File: src/rtl/multi_seq_nbit.sv
// Sequential shift-add unsigned multiplier, RADIX_BITS multiplier bits per RUN cycle, valid/ready on both sides.
// Optional MULT_EARLY_EXIT_EN: finish as soon as the remaining multiplier bits are all zero.
module multi_seq_nbit #(
  parameter int WIDTH      = 16,
  parameter int RADIX_BITS = 1
) (
  input  logic                 clk,
  input  logic                 rst,
  input  logic                 in_valid,
  output logic                 in_ready,
  input  logic [WIDTH-1:0]     A,
  input  logic [WIDTH-1:0]     B,
  output logic                 out_valid,
  input  logic                 out_ready,
  output logic [2*WIDTH-1:0]   product,
  output logic                 busy
);

  localparam int STEPS = WIDTH / RADIX_BITS;
  localparam int SW    = $clog2(STEPS + 1);
  localparam int PW    = 2 * WIDTH;

  generate
    if (WIDTH < 2 || RADIX_BITS < 1 || (WIDTH % RADIX_BITS) != 0) begin : g_bad_param
      $error("multi_seq_nbit: RADIX_BITS must divide WIDTH and WIDTH must be >= 2");
    end
  endgenerate

  // state | meaning: IDLE accept operands | RUN shift-add one chunk per edge | DONE hold product until taken
  typedef enum logic [1:0] {IDLE, RUN, DONE} state_t;

  state_t          state_q, state_d;
  logic [PW-1:0]   a_sh_q, a_sh_d;
  logic [PW-1:0]   acc_q, acc_d;
  logic [PW-1:0]   product_q, product_d;
  logic [WIDTH-1:0] b_sh_q, b_sh_d;
  logic [SW-1:0]   step_q, step_d;
  logic [PW-1:0]   chunk;
  logic [PW-1:0]   acc_sum;
  logic [WIDTH-1:0] b_next;
  logic            last_step;

  always_comb begin
    chunk                   = '0;
    chunk[RADIX_BITS-1:0]   = b_sh_q[RADIX_BITS-1:0];
    acc_sum                 = acc_q + a_sh_q * chunk;
    b_next                  = b_sh_q >> RADIX_BITS;
`ifdef MULT_EARLY_EXIT_EN
    last_step = (step_q == SW'(STEPS - 1)) || (b_next == '0);
`else
    last_step = (step_q == SW'(STEPS - 1));
`endif

    state_d   = state_q;
    a_sh_d    = a_sh_q;
    b_sh_d    = b_sh_q;
    acc_d     = acc_q;
    step_d    = step_q;
    product_d = product_q;

    case (state_q)
      IDLE: begin
        if (in_valid) begin
          a_sh_d  = {{WIDTH{1'b0}}, A};
          b_sh_d  = B;
          acc_d   = '0;
          step_d  = '0;
          state_d = RUN;
        end
      end
      RUN: begin
        a_sh_d = a_sh_q << RADIX_BITS;
        b_sh_d = b_next;
        acc_d  = acc_sum;
        step_d = step_q + SW'(1);
        if (last_step) begin
          product_d = acc_sum;
          state_d   = DONE;
        end
      end
      DONE: begin
        if (out_ready) state_d = IDLE;
      end
      default: state_d = IDLE;
    endcase
  end

  always_ff @(posedge clk) begin
    if (rst) begin
      state_q   <= IDLE;
      a_sh_q    <= '0;
      b_sh_q    <= '0;
      acc_q     <= '0;
      step_q    <= '0;
      product_q <= '0;
    end else begin
      state_q   <= state_d;
      a_sh_q    <= a_sh_d;
      b_sh_q    <= b_sh_d;
      acc_q     <= acc_d;
      step_q    <= step_d;
      product_q <= product_d;
    end
  end

  assign in_ready  = (state_q == IDLE);
  assign out_valid = (state_q == DONE);
  assign busy      = (state_q != IDLE);
  assign product   = product_q;

endmodule
File: config.mk
export PLATFORM = ihp-sg13g2
export DESIGN_NAME = multi_seq_nbit
export DESIGN_NICKNAME = d
export VERILOG_FILES = /design/src/rtl/multi_seq_nbit.sv
export SDC_FILE = /design/constraint.sdc
export NUM_CORES = 1
export LEC_CHECK = 0
export BUFFER_PORTS_ARGS = -buffer_cell sg13g2_buf_2
export CAP_MARGIN = 10
export CORE_MARGIN = 24
export CORE_UTILIZATION = 60
export CTS_BUF_LIST = sg13g2_buf_8
export CTS_CLUSTER_SIZE = 8
export DETAILED_ROUTE_END_ITERATION = 8
export PLACE_DENSITY = 0.81
export SYNTH_ARGS = -nofsm -noshare
export SYNTH_HDL_FRONTEND = slang
export SYNTH_SLANG_ARGS = --single-unit
File: constraint.sdc
create_clock -name clk -period 2.2 [get_ports clk]
set_input_delay 0.11 -clock clk [delete_from_list [all_inputs] [get_ports clk]]
set_output_delay 0.11 -clock clk [all_outputs]
set_load 0.01 [all_outputs]
Word level (Yosys, flattened, before mapping)
Cells that the tools add are included.
- add/subtract/negate cells: 2
- multiply operators: 1
- divide/modulo/power cells: 0
- $lt $le $gt $ge: 0
- eq/ne operators: 6
- shift operators: 0
- mux-type cells: 12
- bitwise gates (word level): 0
- reductions and logical operators: 6
- operators by type and width (operator ; number):
    32-bit one-hot mux with 2 select lines ; 2
    32-bit 2-to-1 mux ; 2
    32-bit adder ; 1
    32-bit by 1-bit multiplier with 32-bit output ; 1
    16-bit one-hot mux with 2 select lines ; 1
    16-bit 2-to-1 mux ; 1
    5-bit one-hot mux with 2 select lines ; 1
    2-bit 2-to-1 mux ; 3
    2-bit one-hot mux with 3 select lines ; 1
    5-bit by 1-bit adder with 5-bit output, second input constant ; 1
    5-bit by 4-bit == test with 1-bit output, second input constant ; 1
    5-bit 2-to-1 mux ; 1
    2-bit inequality test, second input constant ; 2
    2-bit AND reduction ; 2
    2-bit nonzero test ; 2
    3-bit AND reduction ; 1
    2-bit by 1-bit == test with 1-bit output, second input constant ; 1
    2-bit == test, second input constant ; 1
    2-bit logical NOT ; 1
    2-bit by 1-bit inequality test with 1-bit output, second input constant ; 1
- bits in registers: 119
- bits in latches: 0
- memory bits (writable): 0
- ROM bits: 0
- input bits: 36
- output and inout bits: 35
- word-level logic and storage cells: 33
- memories: 0

Longest topological paths before layout
Gate-level depths: netlist of the first run.
- depth after elaboration: 3
- depth in mapped cells: 15

Worst setup path after synthesis of the first run
Ideal clock, no wire load.
- path type: register to register
- from: register acc_q[4]
- to: register acc_q[31]
- setup time: 0.130 ns
- data arrival time: 1.782 ns
- data required time: 2.070 ns
- slack: 0.289 ns
- stages on the path, launching flop included: 15
- buffers on the path: 3
- clock period less this slack: 1.911 ns
- path through: dfrbpq_1 -> buf_4 -> and2_1 -> a221oi_1 -> o21ai_1 -> nand3_1 -> buf_16 -> a22oi_1 -> buf_4 -> a22oi_1 -> o21ai_1 -> a21oi_2 -> a22oi_1 -> mux2_1 -> nor3_1
- word-level cells in the longest chain between the ends: 2
- RTL lines (element ; RTL line ; text):
    start, declared ; 34 ; logic [PW-1:0] acc_q, acc_d;
    start signal, assigned ; 93 ; acc_q <= '0;
    start signal, assigned ; 100 ; acc_q <= acc_d;
    32-bit adder ; 46 ; acc_sum = acc_q + a_sh_q * chunk;
    32-bit one-hot mux with 2 select lines ; 61 ; case (state_q)
No other way between the ends.
A chain may end at the register's enable or synchronous reset.

Worst setup path in the final report of the first run
- from: register b_sh_q[0]
- to: register product_q[28] (netlist: product[28])
- word-level cells in the longest chain between the ends: 2
- RTL lines (element ; RTL line ; text):
    start, declared ; 36 ; logic [WIDTH-1:0] b_sh_q, b_sh_d;
    start signal, assigned ; 99 ; b_sh_q <= b_sh_d;
    32-bit by 1-bit multiplier with 32-bit output ; 46 ;
    32-bit adder ; 46 ;
    end signal, assigned ; 102 ; product_q <= product_d;
    end, declared ; 35 ; logic [PW-1:0] product_q, product_d;
No other way between the ends.

==> flow_metrics.py, run 1 <==
metrics = {
    "outcome": {
        "outcome": "finished with violations",
        "failed_checks": "max-fanout violations",
    },
    "sta": {
        "layout_worst_path_cycle_share": 0.9529,
        "setup_viol": 0,
        "fin_tns_setup_ns": 0,
        "worst_clock_skew_ns": 0.004841,
        "worst-slew-pin-transition_ns": 0.4356,
        "drv_fanout": 1,
        "slew_violations": 0,
        "max_slew_margin": 0.8263,
        "total_count_of_hold_check_failures_in_the_final_report": 0,
        "fin_hold_ws_ns": 0.05328,
        "crit_path_time_final_ns": 2.096,
        "timing.final.ws_setup_ns": 0.1036,
        "fmaxAchievable_mhz": 477.0,
    },
    "die": {
        "fp.dieH_um": 209.8,
        "num_rows": 42,
        "effective_utilization_at_floorplan": 0.6115,
        "design.portCount": 71,
        "placeable_area_um2": 25680,
        "nWellTaps": 0,
        "die_width_um": 209.8,
        "fp.dieArea_um2": 44010,
    },
    "synth": {
        "synth_largest_type_area_fraction": 0.3713,
        "ys_dominant_reg_cell": "sg13g2_dfrbpq_1",
        "netlist_instances": 1167,
        "synthMostInstantiatedCell": "sg13g2_nor2_1",
        "synthDistinctLibCells": 38,
        "synth_common_cells": "sg13g2_nor2_1 (158), sg13g2_nand2_1 (143), sg13g2_dfrbpq_1 (119)",
        "yosysWarningCount": 1,
        "netlist_area_um2": 15700,
        "sequential_cell_area_fraction_in_the_yosys_report": 0.3713,
        "synth.top_cells.by_area": "sg13g2_dfrbpq_1 (37%), sg13g2_nor2_1 (7.3%), sg13g2_nand2_1 (6.6%)",
        "synthesis.area_per_instance_um2": 13.46,
        "synth_largest_area_cell": "sg13g2_dfrbpq_1",
        "ys_seq_elements": 119,
    },
    "cells_and_area": {
        "nNetsFinal": 1485,
        "number_of_antenna_repair_diodes": 0,
        "post_route_cells_drive_above_1_share": 0.1023,
        "synthesis_to_finish_area_growth_pct": 16.82,
        "fillCellCount": 1297,
    },
    "clocking": {
        "tritoncts": "built",
        "numClockSinks": 119,
        "cts_buf_count": 49,
        "cts_root_buf": "sg13g2_buf_8",
        "clkTransAtPathRegs_ns": 0.02,
        "cts_max_level": 5,
        "max-clock-path-buffers": 3,
        "clkLatencyLatePin_ns": 0.30,
    },
    "placement": {
        "final_hpwl_dp_um": 24520,
        "portBuffers": 70,
        "last_weighted_congestion_value_of_the_routability_driven_placer": 0.5157,
        "dp_slack_ns": 0.03240,
    },
    "global_routing": {
        "grt_pass1_wl_um": 51780,
        "track_usage": 0.09537,
        "antenna_found_initial": 0,
        "grt_start_max_net_pins": 17,
        "gr-total-overflow": 0,
        "grt_pass1_vias": 8478,
    },
    "detailed_routing": {
        "drc_errors": 0,
        "drt-total-wl_um": 32000,
        "metal2_length_um": 16660,
        "metal4RoutedLength_um": 1705,
        "dr.pass1.iters": 5,
        "routed-via-count": 8734,
        "wire_per_inst_um": 21.98,
        "ant_nets": 0,
        "post_drt_via_cell_ratio": 5.999,
        "first_iter_violations": 592,
        "metal3_wirelength_um": 13640,
    },
    "setup_path": {
        "data_required_time_at_the_worst_endpoint_ns": 2.36,
        "critical_path.cell_chain": "buf_8, buf_1, nand3_1, and3_1, nand4_1, a21oi_1, nand4_1, nand3_1, a22oi_1, buf_2, buf_1, o21ai_1, xnor2_1, nor2_1, nor3_1",
        "cp-end-kind": "register",
        "crit_cells": 15,
        "path_max_fanout": 8,
        "worst_path_max_delay_cell": "sg13g2_dfrbpq_2",
        "cp_top_family": "simple AND/OR/NAND/NOR gates",
        "start_kind": "register",
        "max_stage_delay_ns": 0.21,
        "timing.critical_path.arrival_ns": 2.26,
        "cp_num_buf_inv": 4,
        "worst_r2r_path_depth": 15,
        "timing_worst_setup_path_type": "register to register",
    },
    "power_and_ir_drop": {
        "power_leakage_uw": 0.5422,
        "ir_worst_vdd_v": 0.004887,
        "power_density_nw_per_um2": 315.4,
    },
    "run": {
        "maxCapViolations": 0,
    },
    "worst_hold_path": {
        "min_path_cells": 3,
        "hold_path.class": "primary input to register",
    },
}
layer usage:
metal,track usage,vias to the layer above,share of wire
Metal5,0,-,0
Metal4,0.003061,0,0.053
Metal3,0.1461,308,0.43
Metal2,0.2433,3906,0.52
Metal1,-,4520,-
flip-flops by register name, indices dropped and copies added (netlist names):
name	count
a_sh_q	32
acc_q	32
product	32
b_sh_q	16
step_q	5
state_q	2
area by class of cell:
cell class	count	area [µm²]	share of cell area
clock buffers	49	1156	0.06300
inverters	33	186.9	0.01019
flip-flops and latches	119	5837	0.3182
repair buffers	238	1907	0.1039
clock inverters	9	48.99	0.002670
multi-input cells	889	8346	0.4549
tie cells	119	863.7	0.04708
repair_timing:
action                                  in CTS  in global routing
pin swaps                                    2                 13
hold buffers                                 2                  0
setup buffers                                2                 14
gates resized for setup                      0                 13
endpoints found under the setup margin       3                 21
endpoints found under the hold margin        2                  0
worst paths after layout:
check	from	to	slack, ns
max	b_sh_q[0]	product[28]	0.10
min	in_valid	b_sh_q[15]	0.05
max reg2reg	b_sh_q[0]	product[28]	0.10
min reg2reg	product[10]	product[10]	0.30
cell families after synthesis:
| family | Yosys count | share of synthesized area |
|---|---|---|
| buffers and inverters | 158 | 0.09950 |
| XOR/XNOR | 66 | 0.06101 |
| other | 1 | 0.0004622 |
| AO/OA/AOI/OAI | 305 | 0.1926 |
| multiplexers | 1 | 0.001156 |
| AND/OR/NAND/NOR | 517 | 0.2740 |
| flip-flops | 119 | 0.3713 |
worst reg2reg max path, delay by kind of cell (launching register included):
kind                      cells  stage delay (ns)
buffers and inverters         4             0.44
xor gates and xnor gates      1             0.14
AOI/OAI and AO/OA             3             0.34
DFF                           1             0.21
and+or+nand+nor               7             0.82
power by group:
part           total (µW)  internal (µW)  switching, µW
registers            3030           2990           36.5
clock network        2400           1640            767
logic                 352            119            233
total                5790           4750           1040
stage by stage:
stage,utilization,std cells,area [µm²],power (µW)
3_5_place_dp,0.6593,1380,16930,3388
2_1_floorplan,-,1285,16560,3304
5_1_grt,0.7144,1456,18350,5958
3_3_place_gp,0.6593,1380,16930,3380
4_1_cts,0.7081,1442,18190,5786
6_report,0.7144,1456,18350,5786
cell usage in the layout (no fill, tap or decap), drive strengths merged, types with 7 or more instances in the layout:
cell type  Yosys  final
a21o          20     20
a21oi        115    115
a221oi        11     11
a22oi         66     66
and2          20     20
and3           8      8
buf          125    285
dfrbpq       119    119
inv           33     42
nand2        145    145
nand2b         7      7
nand3         49     49
nand4         20     20
nor2         159    159
nor2b         32     32
nor3          40     40
nor4           9      9
o21ai         93     93
or2           12     12
or3            7      7
tiehi          1    119
xnor2         44     44
xor2          22     22
No activity file was read; power rests on OpenSTA's default activity.
==> inputs of run 2 (changes only) <==
Clock period 2.2 ns to 2.3 ns, I/O delays scaled along.
==> run 2 against run 1 <==
Effect of this change: the flow still finishes with violations (max-fanout violations); combinational power fell by 5%; non-clock buffer count fell by 24; sequential power decreased by 4%; sequential share of layout area grew 0.31 points; hold slack better by 0.0058 ns; global-route usage shrank 0.10 points; critical path type unchanged; largest power group unchanged; highest routed layer unchanged.
==> flow_metrics.py, run 2 (synthesized netlist as in run 1, its figures left out) <==
metrics = {
    "sta": {
        "setup_viol": 0,
        "timing.final.ws_setup_ns": 0.1634,
        "worst_clock_skew_ns": 0.02301,
        "rsz_0062_raised_after_global_routing": "true",
        "crit_path_time_final_ns": 2.137,
        "fin_hold_ws_ns": 0.05904,
        "fmaxAchievable_mhz": 468.0,
        "max_slew_margin": 0.8334,
        "worst-slew-pin-transition_ns": 0.4178,
        "fin_tns_setup_ns": 0,
        "layout_worst_path_cycle_share": 0.9290,
        "drv_fanout": 1,
        "total_count_of_hold_check_failures_in_the_final_report": 0,
        "slew_violations": 0,
    },
    "clocking": {
        "numClockSinks": 119,
        "max-clock-path-buffers": 3,
        "tritoncts": "built",
        "clkLatencyLatePin_ns": 0.31,
        "cts_root_buf": "sg13g2_buf_8",
        "clkTransAtPathRegs_ns": 0.03,
        "cts_max_level": 5,
        "cts_buf_count": 49,
    },
    "setup_path": {
        "cp-startpoint": "a_sh_q[8]",
        "timing_worst_setup_path_type": "register to register",
        "worst_r2r_path_depth": 14,
        "cp-end-kind": "register",
        "setup.reg_to_reg.worst_slack_ns": 0.16,
        "timing.rr.end": "acc_q[26]",
        "data_required_time_at_the_worst_endpoint_ns": 2.48,
        "timing.critical_path.arrival_ns": 2.32,
        "path_max_fanout": 7,
        "start_kind": "register",
        "r2r_start": "a_sh_q[8]",
        "critical_path_endpoint": "acc_q[26]",
    },
    "detailed_routing": {
        "metal2_length_um": 16500,
        "routed-via-count": 8632,
        "metal3_wirelength_um": 13720,
        "drc_errors": 0,
        "metal4RoutedLength_um": 1239,
        "ant_nets": 0,
        "drt-total-wl_um": 31460,
        "first_iter_violations": 510,
        "dr.pass1.iters": 5,
        "wire_per_inst_um": 21.97,
        "post_drt_via_cell_ratio": 6.028,
    },
    "outcome": {
        "failed_checks": "max-fanout violations",
        "outcome": "finished with violations",
    },
    "die": {
        "fp.dieArea_um2": 44010,
        "fp.dieH_um": 209.8,
        "design.portCount": 71,
        "placeable_area_um2": 25680,
        "num_rows": 42,
        "effective_utilization_at_floorplan": 0.6115,
        "die_width_um": 209.8,
        "nWellTaps": 0,
    },
    "placement": {
        "portBuffers": 70,
        "placed_instances": 1364,
        "dp_slack_ns": 0.1498,
        "final_hpwl_dp_um": 23930,
        "last_weighted_congestion_value_of_the_routability_driven_placer": 0.5125,
    },
    "power_and_ir_drop": {
        "seq_power_share": 0.523,
        "share_comb_of_total_power": 0.060,
        "switching_share": 0.1806,
        "internal-power_uw": 4539,
        "p_sw_uw": 1000,
        "ir_worst_vdd_v": 0.007005,
        "power_density_nw_per_um2": 305.3,
        "power_frac_clock": 0.417,
        "power_leakage_uw": 0.5536,
    },
    "cells_and_area": {
        "finalNonFillerCells": 1432,
        "mostFrequentLayoutCell": "sg13g2_nor2_1",
        "number_of_antenna_repair_diodes": 0,
        "post_route_cells_drive_above_1_share": 0.09846,
        "synthesis_to_finish_area_growth_pct": 15.54,
        "nNetsFinal": 1461,
        "most-common-layout-cells": "sg13g2_nor2_1 (158), sg13g2_nand2_1 (143), sg13g2_buf_1 (127)",
    },
    "global_routing": {
        "grt_start_max_net_pins": 17,
        "track_usage": 0.09433,
        "gr-total-overflow": 0,
        "grt_pass1_wl_um": 51050,
        "grt_pass1_vias": 8517,
        "antenna_found_initial": 0,
    },
    "worst_hold_path": {
        "hold_path.class": "primary input to register",
    },
    "run": {
        "maxCapViolations": 0,
    },
}
[run 2: changes by cell type in the layout (fill, tap and decap cells not counted), moves of 2 or more]
cell | before | now
sg13g2_nor4_2 | 2 | 0
sg13g2_dfrbpq_1 | 115 | 119
sg13g2_dlygate4sd3_1 | 2 | 4
sg13g2_buf_1 | 155 | 127
sg13g2_dfrbpq_2 | 4 | 0
sg13g2_nor4_1 | 7 | 9
sg13g2_buf_2 | 80 | 82
[run 2: layout make-up]
cell class              count  area [µm²]
multi-input cells         889        8305
repair buffers            214        1755
clock inverters             9       48.99
inverters                  33       186.9
clock buffers              49        1156
fillers                  1310        7537
flip-flops and latches    119        5830
tie cells                 119       863.7
[run 2: stage by stage]
stage / cell area [µm²] / utilization / power, µW
6_report: 18140 / 0.7065 / 5540
5_1_grt: 18140 / 0.7065 / 5721
4_1_cts: 18070 / 0.7037 / 5546
3_5_place_dp: 16820 / 0.6549 / 3234
3_3_place_gp: 16820 / 0.6549 / 3227
2_1_floorplan: 16560 / - / 3160
[run 2: per-layer routing]
metal	track usage	share of wire
Metal4	0.0001975	0.039
Metal3	0.1470	0.44
Metal2	0.2403	0.52
Metal5	0	0
[run 2: what timing repair did]
item,in CTS,in global routing
endpoints found under the setup margin,0,14
hold buffers,3,1
resized for setup,0,5
endpoints found under the hold margin,5,1
setup buffers,0,6
[run 2: worst min-delay path by stage]
stage	depth (start not counted)	startpoint	slack [ns]	endpoint
finish	5	B[3]	0.06	b_sh_q[3]
global route	5	A[2]	0.002	a_sh_q[2]
CTS	3	in_valid	0.01	state_q[0]
detailed placement	2	b_sh_q[15]	0.29	b_sh_q[15]
global placement	2	product[12]	0.28	product[12]
floorplan	2	B[15]	0.23	b_sh_q[15]
[run 2: power by group through the flow]
| stage | combinational [µW] | sequential [µW] | clock [µW] |
|---|---|---|---|
| after CTS | 324 | 2890 | 2330 |
| after floorplan | 267 | 2890 | 0 |
| final | 335 | 2900 | 2310 |
| after global routing | 376 | 2900 | 2450 |
| after detailed placement | 319 | 2920 | 0 |
| after global placement | 313 | 2910 | 0 |
[run 2: critical path: stages, from the launching register on]
cell	delay (ns)
sg13g2_dfrbpq_1	0.24
sg13g2_buf_1	0.15
sg13g2_o21ai_1	0.08
sg13g2_nand3_1	0.05
sg13g2_nand3_1	0.14
sg13g2_nand3_1	0.13
sg13g2_buf_1	0.12
sg13g2_a21o_1	0.12
sg13g2_nand3_1	0.15
sg13g2_a22oi_1	0.26
sg13g2_buf_1	0.13
sg13g2_a21o_1	0.07
sg13g2_nand4_1	0.11
sg13g2_xnor2_1	0.15
sg13g2_o21ai_1	0.10
==> inputs of run 3 (changes only) <==
Settings changed: PLACE_DENSITY 0.81 to 0.91.
==> run 3 against run 2 <==
Effect of this change: the flow still finishes with violations (max-fanout violations); setup slack lost 0.089 ns; first-iteration DRC count grew 50%; cell count is essentially flat; critical endpoint is now acc_q[31]; clock skew grew 0.00069 ns; global-route usage grew 0.69 points; clock power is essentially flat.
==> flow_metrics.py, run 3 (synthesized netlist as in run 1, its figures left out) <==
metrics = {
    "sta": {
        "crit_path_time_final_ns": 2.225,
        "slew_violations": 0,
        "total_count_of_hold_check_failures_in_the_final_report": 0,
        "timing.final.ws_setup_ns": 0.07453,
        "drv_fanout": 1,
        "fin_tns_setup_ns": 0,
        "max_slew_margin": 0.7589,
        "setup_viol": 0,
        "worst_clock_skew_ns": 0.02370,
        "layout_worst_path_cycle_share": 0.9676,
        "fmaxAchievable_mhz": 449.3,
        "worst-slew-pin-transition_ns": 0.6046,
    },
    "global_routing": {
        "grt_start_max_net_pins": 17,
        "gr-total-overflow": 0,
        "grt_pass1_vias": 8610,
        "use_metal2": 0.2662,
        "grt_pass1_wl_um": 54050,
        "global_route.peak_usage_layer": "Metal2",
        "grtUsagemetal4": 0.006023,
        "antenna_found_initial": 0,
        "metal3_usage": 0.1467,
        "track_usage": 0.1012,
    },
    "detailed_routing": {
        "drc_errors": 0,
        "ant_nets": 0,
        "wire_per_inst_um": 23.72,
        "routed-via-count": 9061,
        "drt-total-wl_um": 33990,
        "first_iter_violations": 764,
        "post_drt_via_cell_ratio": 6.323,
        "dr.pass1.iters": 5,
    },
    "setup_path": {
        "timing.critical_path.arrival_ns": 2.41,
        "setup.reg_to_reg.worst_slack_ns": 0.07,
        "timing_worst_setup_path_type": "register to register",
        "cp-end-kind": "register",
        "start_kind": "register",
        "path_max_fanout": 8,
        "data_required_time_at_the_worst_endpoint_ns": 2.48,
        "timing.rr.end": "acc_q[31]",
        "worst_r2r_path_depth": 16,
        "r2r_start": "b_sh_q[0]",
    },
    "worst_hold_path": {
        "hold_path.class": "primary input to register",
        "worstHoldEndpoint": "b_sh_q[15]",
        "min_path_cells": 3,
        "holdCritStartpoint": "in_valid",
    },
    "die": {
        "design.portCount": 71,
        "nWellTaps": 0,
        "num_rows": 42,
        "effective_utilization_at_floorplan": 0.6115,
        "fp.dieH_um": 209.8,
        "die_width_um": 209.8,
        "placeable_area_um2": 25680,
        "fp.dieArea_um2": 44010,
    },
    "power_and_ir_drop": {
        "power_density_nw_per_um2": 305.9,
        "power.total_uw": 5564,
        "power_leakage_uw": 0.5661,
        "ir_worst_vdd_v": 0.01560,
    },
    "cells_and_area": {
        "most-common-layout-cells": "sg13g2_nor2_1 (158), sg13g2_nand2_1 (143), sg13g2_buf_1 (129)",
        "mostFrequentLayoutCell": "sg13g2_nor2_1",
        "finish.instance_area_um2": 18190,
        "nNetsFinal": 1462,
        "fillCellCount": 1248,
        "post_route_cells_drive_above_1_share": 0.1012,
        "number_of_antenna_repair_diodes": 0,
        "finalNonFillerCells": 1433,
        "synthesis_to_finish_area_growth_pct": 15.84,
    },
    "outcome": {
        "failed_checks": "max-fanout violations",
        "outcome": "finished with violations",
    },
    "placement": {
        "final_hpwl_dp_um": 25010,
        "last_weighted_congestion_value_of_the_routability_driven_placer": 0.5223,
        "dp_slack_ns": 0.02128,
        "placed_instances": 1371,
        "detailed_place.area_um2": 16890,
        "portBuffers": 70,
    },
    "clocking": {
        "cts_buf_count": 49,
        "numClockSinks": 119,
        "clkLatencyLatePin_ns": 0.31,
        "clkTransAtPathRegs_ns": 0.02,
        "cts_root_buf": "sg13g2_buf_8",
        "tritoncts": "built",
        "cts_max_level": 5,
        "max-clock-path-buffers": 3,
    },
    "run": {
        "maxCapViolations": 0,
    },
}
-- run 3: cell types whose count changed in the layout (fill, tap and decap cells not counted), sizes merged --
cell,delta
dlygate4sd3,-2
buf,+3
-- run 3: layout make-up --
cell class / instances / area [µm²] / share of cell area
Sequential cell: 119 / 5830 / 0.3205
Clock buffer: 49 / 1156 / 0.06353
Clock inverter: 9 / 48.99 / 0.002693
Inverter: 33 / 186.9 / 0.01027
Tie cell: 119 / 863.7 / 0.04748
Multi-Input combinational cell: 889 / 8332 / 0.4580
Timing Repair Buffer: 215 / 1774 / 0.09755
-- run 3: per-layer routing --
layer | routed length (µm) | part of all wire
Metal5 | 120 | 0.0035
Metal4 | 2747 | 0.081
Metal3 | 13830 | 0.41
Metal2 | 17290 | 0.51
-- run 3: repair_timing --
| item | in CTS | in global routing |
|---|---|---|
| endpoints found under the hold margin | 2 | 0 |
| setup buffers | 0 | 2 |
| hold buffers | 2 | 0 |
| endpoints found under the setup margin | 0 | 22 |
| gates resized for setup | 0 | 5 |
-- run 3: through the flow --
| step | hold slack, ns | util |
|---|---|---|
| finish | 0.03538 | 0.7084 |
| global route | 0.02341 | 0.7084 |
| CTS | 0.01169 | 0.7059 |
| detailed placement | 0.2898 | 0.6577 |
| global placement | 0.2841 | 0.6574 |
| floorplan | 0.2334 | - |
-- run 3: worst max-delay path, stage by stage (launching register included) --
cell	delay [ns]
sg13g2_dfrbpq_1	0.24
sg13g2_buf_8	0.12
sg13g2_buf_8	0.07
sg13g2_buf_2	0.12
sg13g2_buf_2	0.15
sg13g2_nand2_1	0.14
sg13g2_nor4_2	0.19
sg13g2_nor4_2	0.09
sg13g2_a21oi_1	0.08
sg13g2_or3_2	0.13
sg13g2_a22oi_1	0.07
sg13g2_o21ai_1	0.06
sg13g2_buf_2	0.13
sg13g2_a21oi_2	0.07
sg13g2_a22oi_1	0.17
sg13g2_mux2_1	0.20
sg13g2_nor3_1	0.08
-- run 3: worst max-delay path by stage --
| stage | depth (start not counted) | to | slack, ns | start |
|---|---|---|---|---|
| 6_report | 16 | acc_q[31] | 0.07 | b_sh_q[0] |
| 5_1_grt | 16 | acc_q[31] | -0.02 | b_sh_q[0] |
| 4_1_cts | 15 | acc_q[27] | 0.01 | b_sh_q[0] |
| 3_5_place_dp | 15 | acc_q[27] | 0.02 | b_sh_q[0] |
| 3_3_place_gp | 14 | product[31] | 0.27 | b_sh_q[0] |
| 2_1_floorplan | 14 | acc_q[31] | 0.39 | acc_q[4] |
-- run 3: where the power goes --
part | internal (µW) | switching [µW] | total, µW
Combinational | 116 | 233 | 349
Sequential | 2860 | 36.7 | 2900
Clock | 1570 | 750 | 2320
Total | 4540 | 1020 | 5560
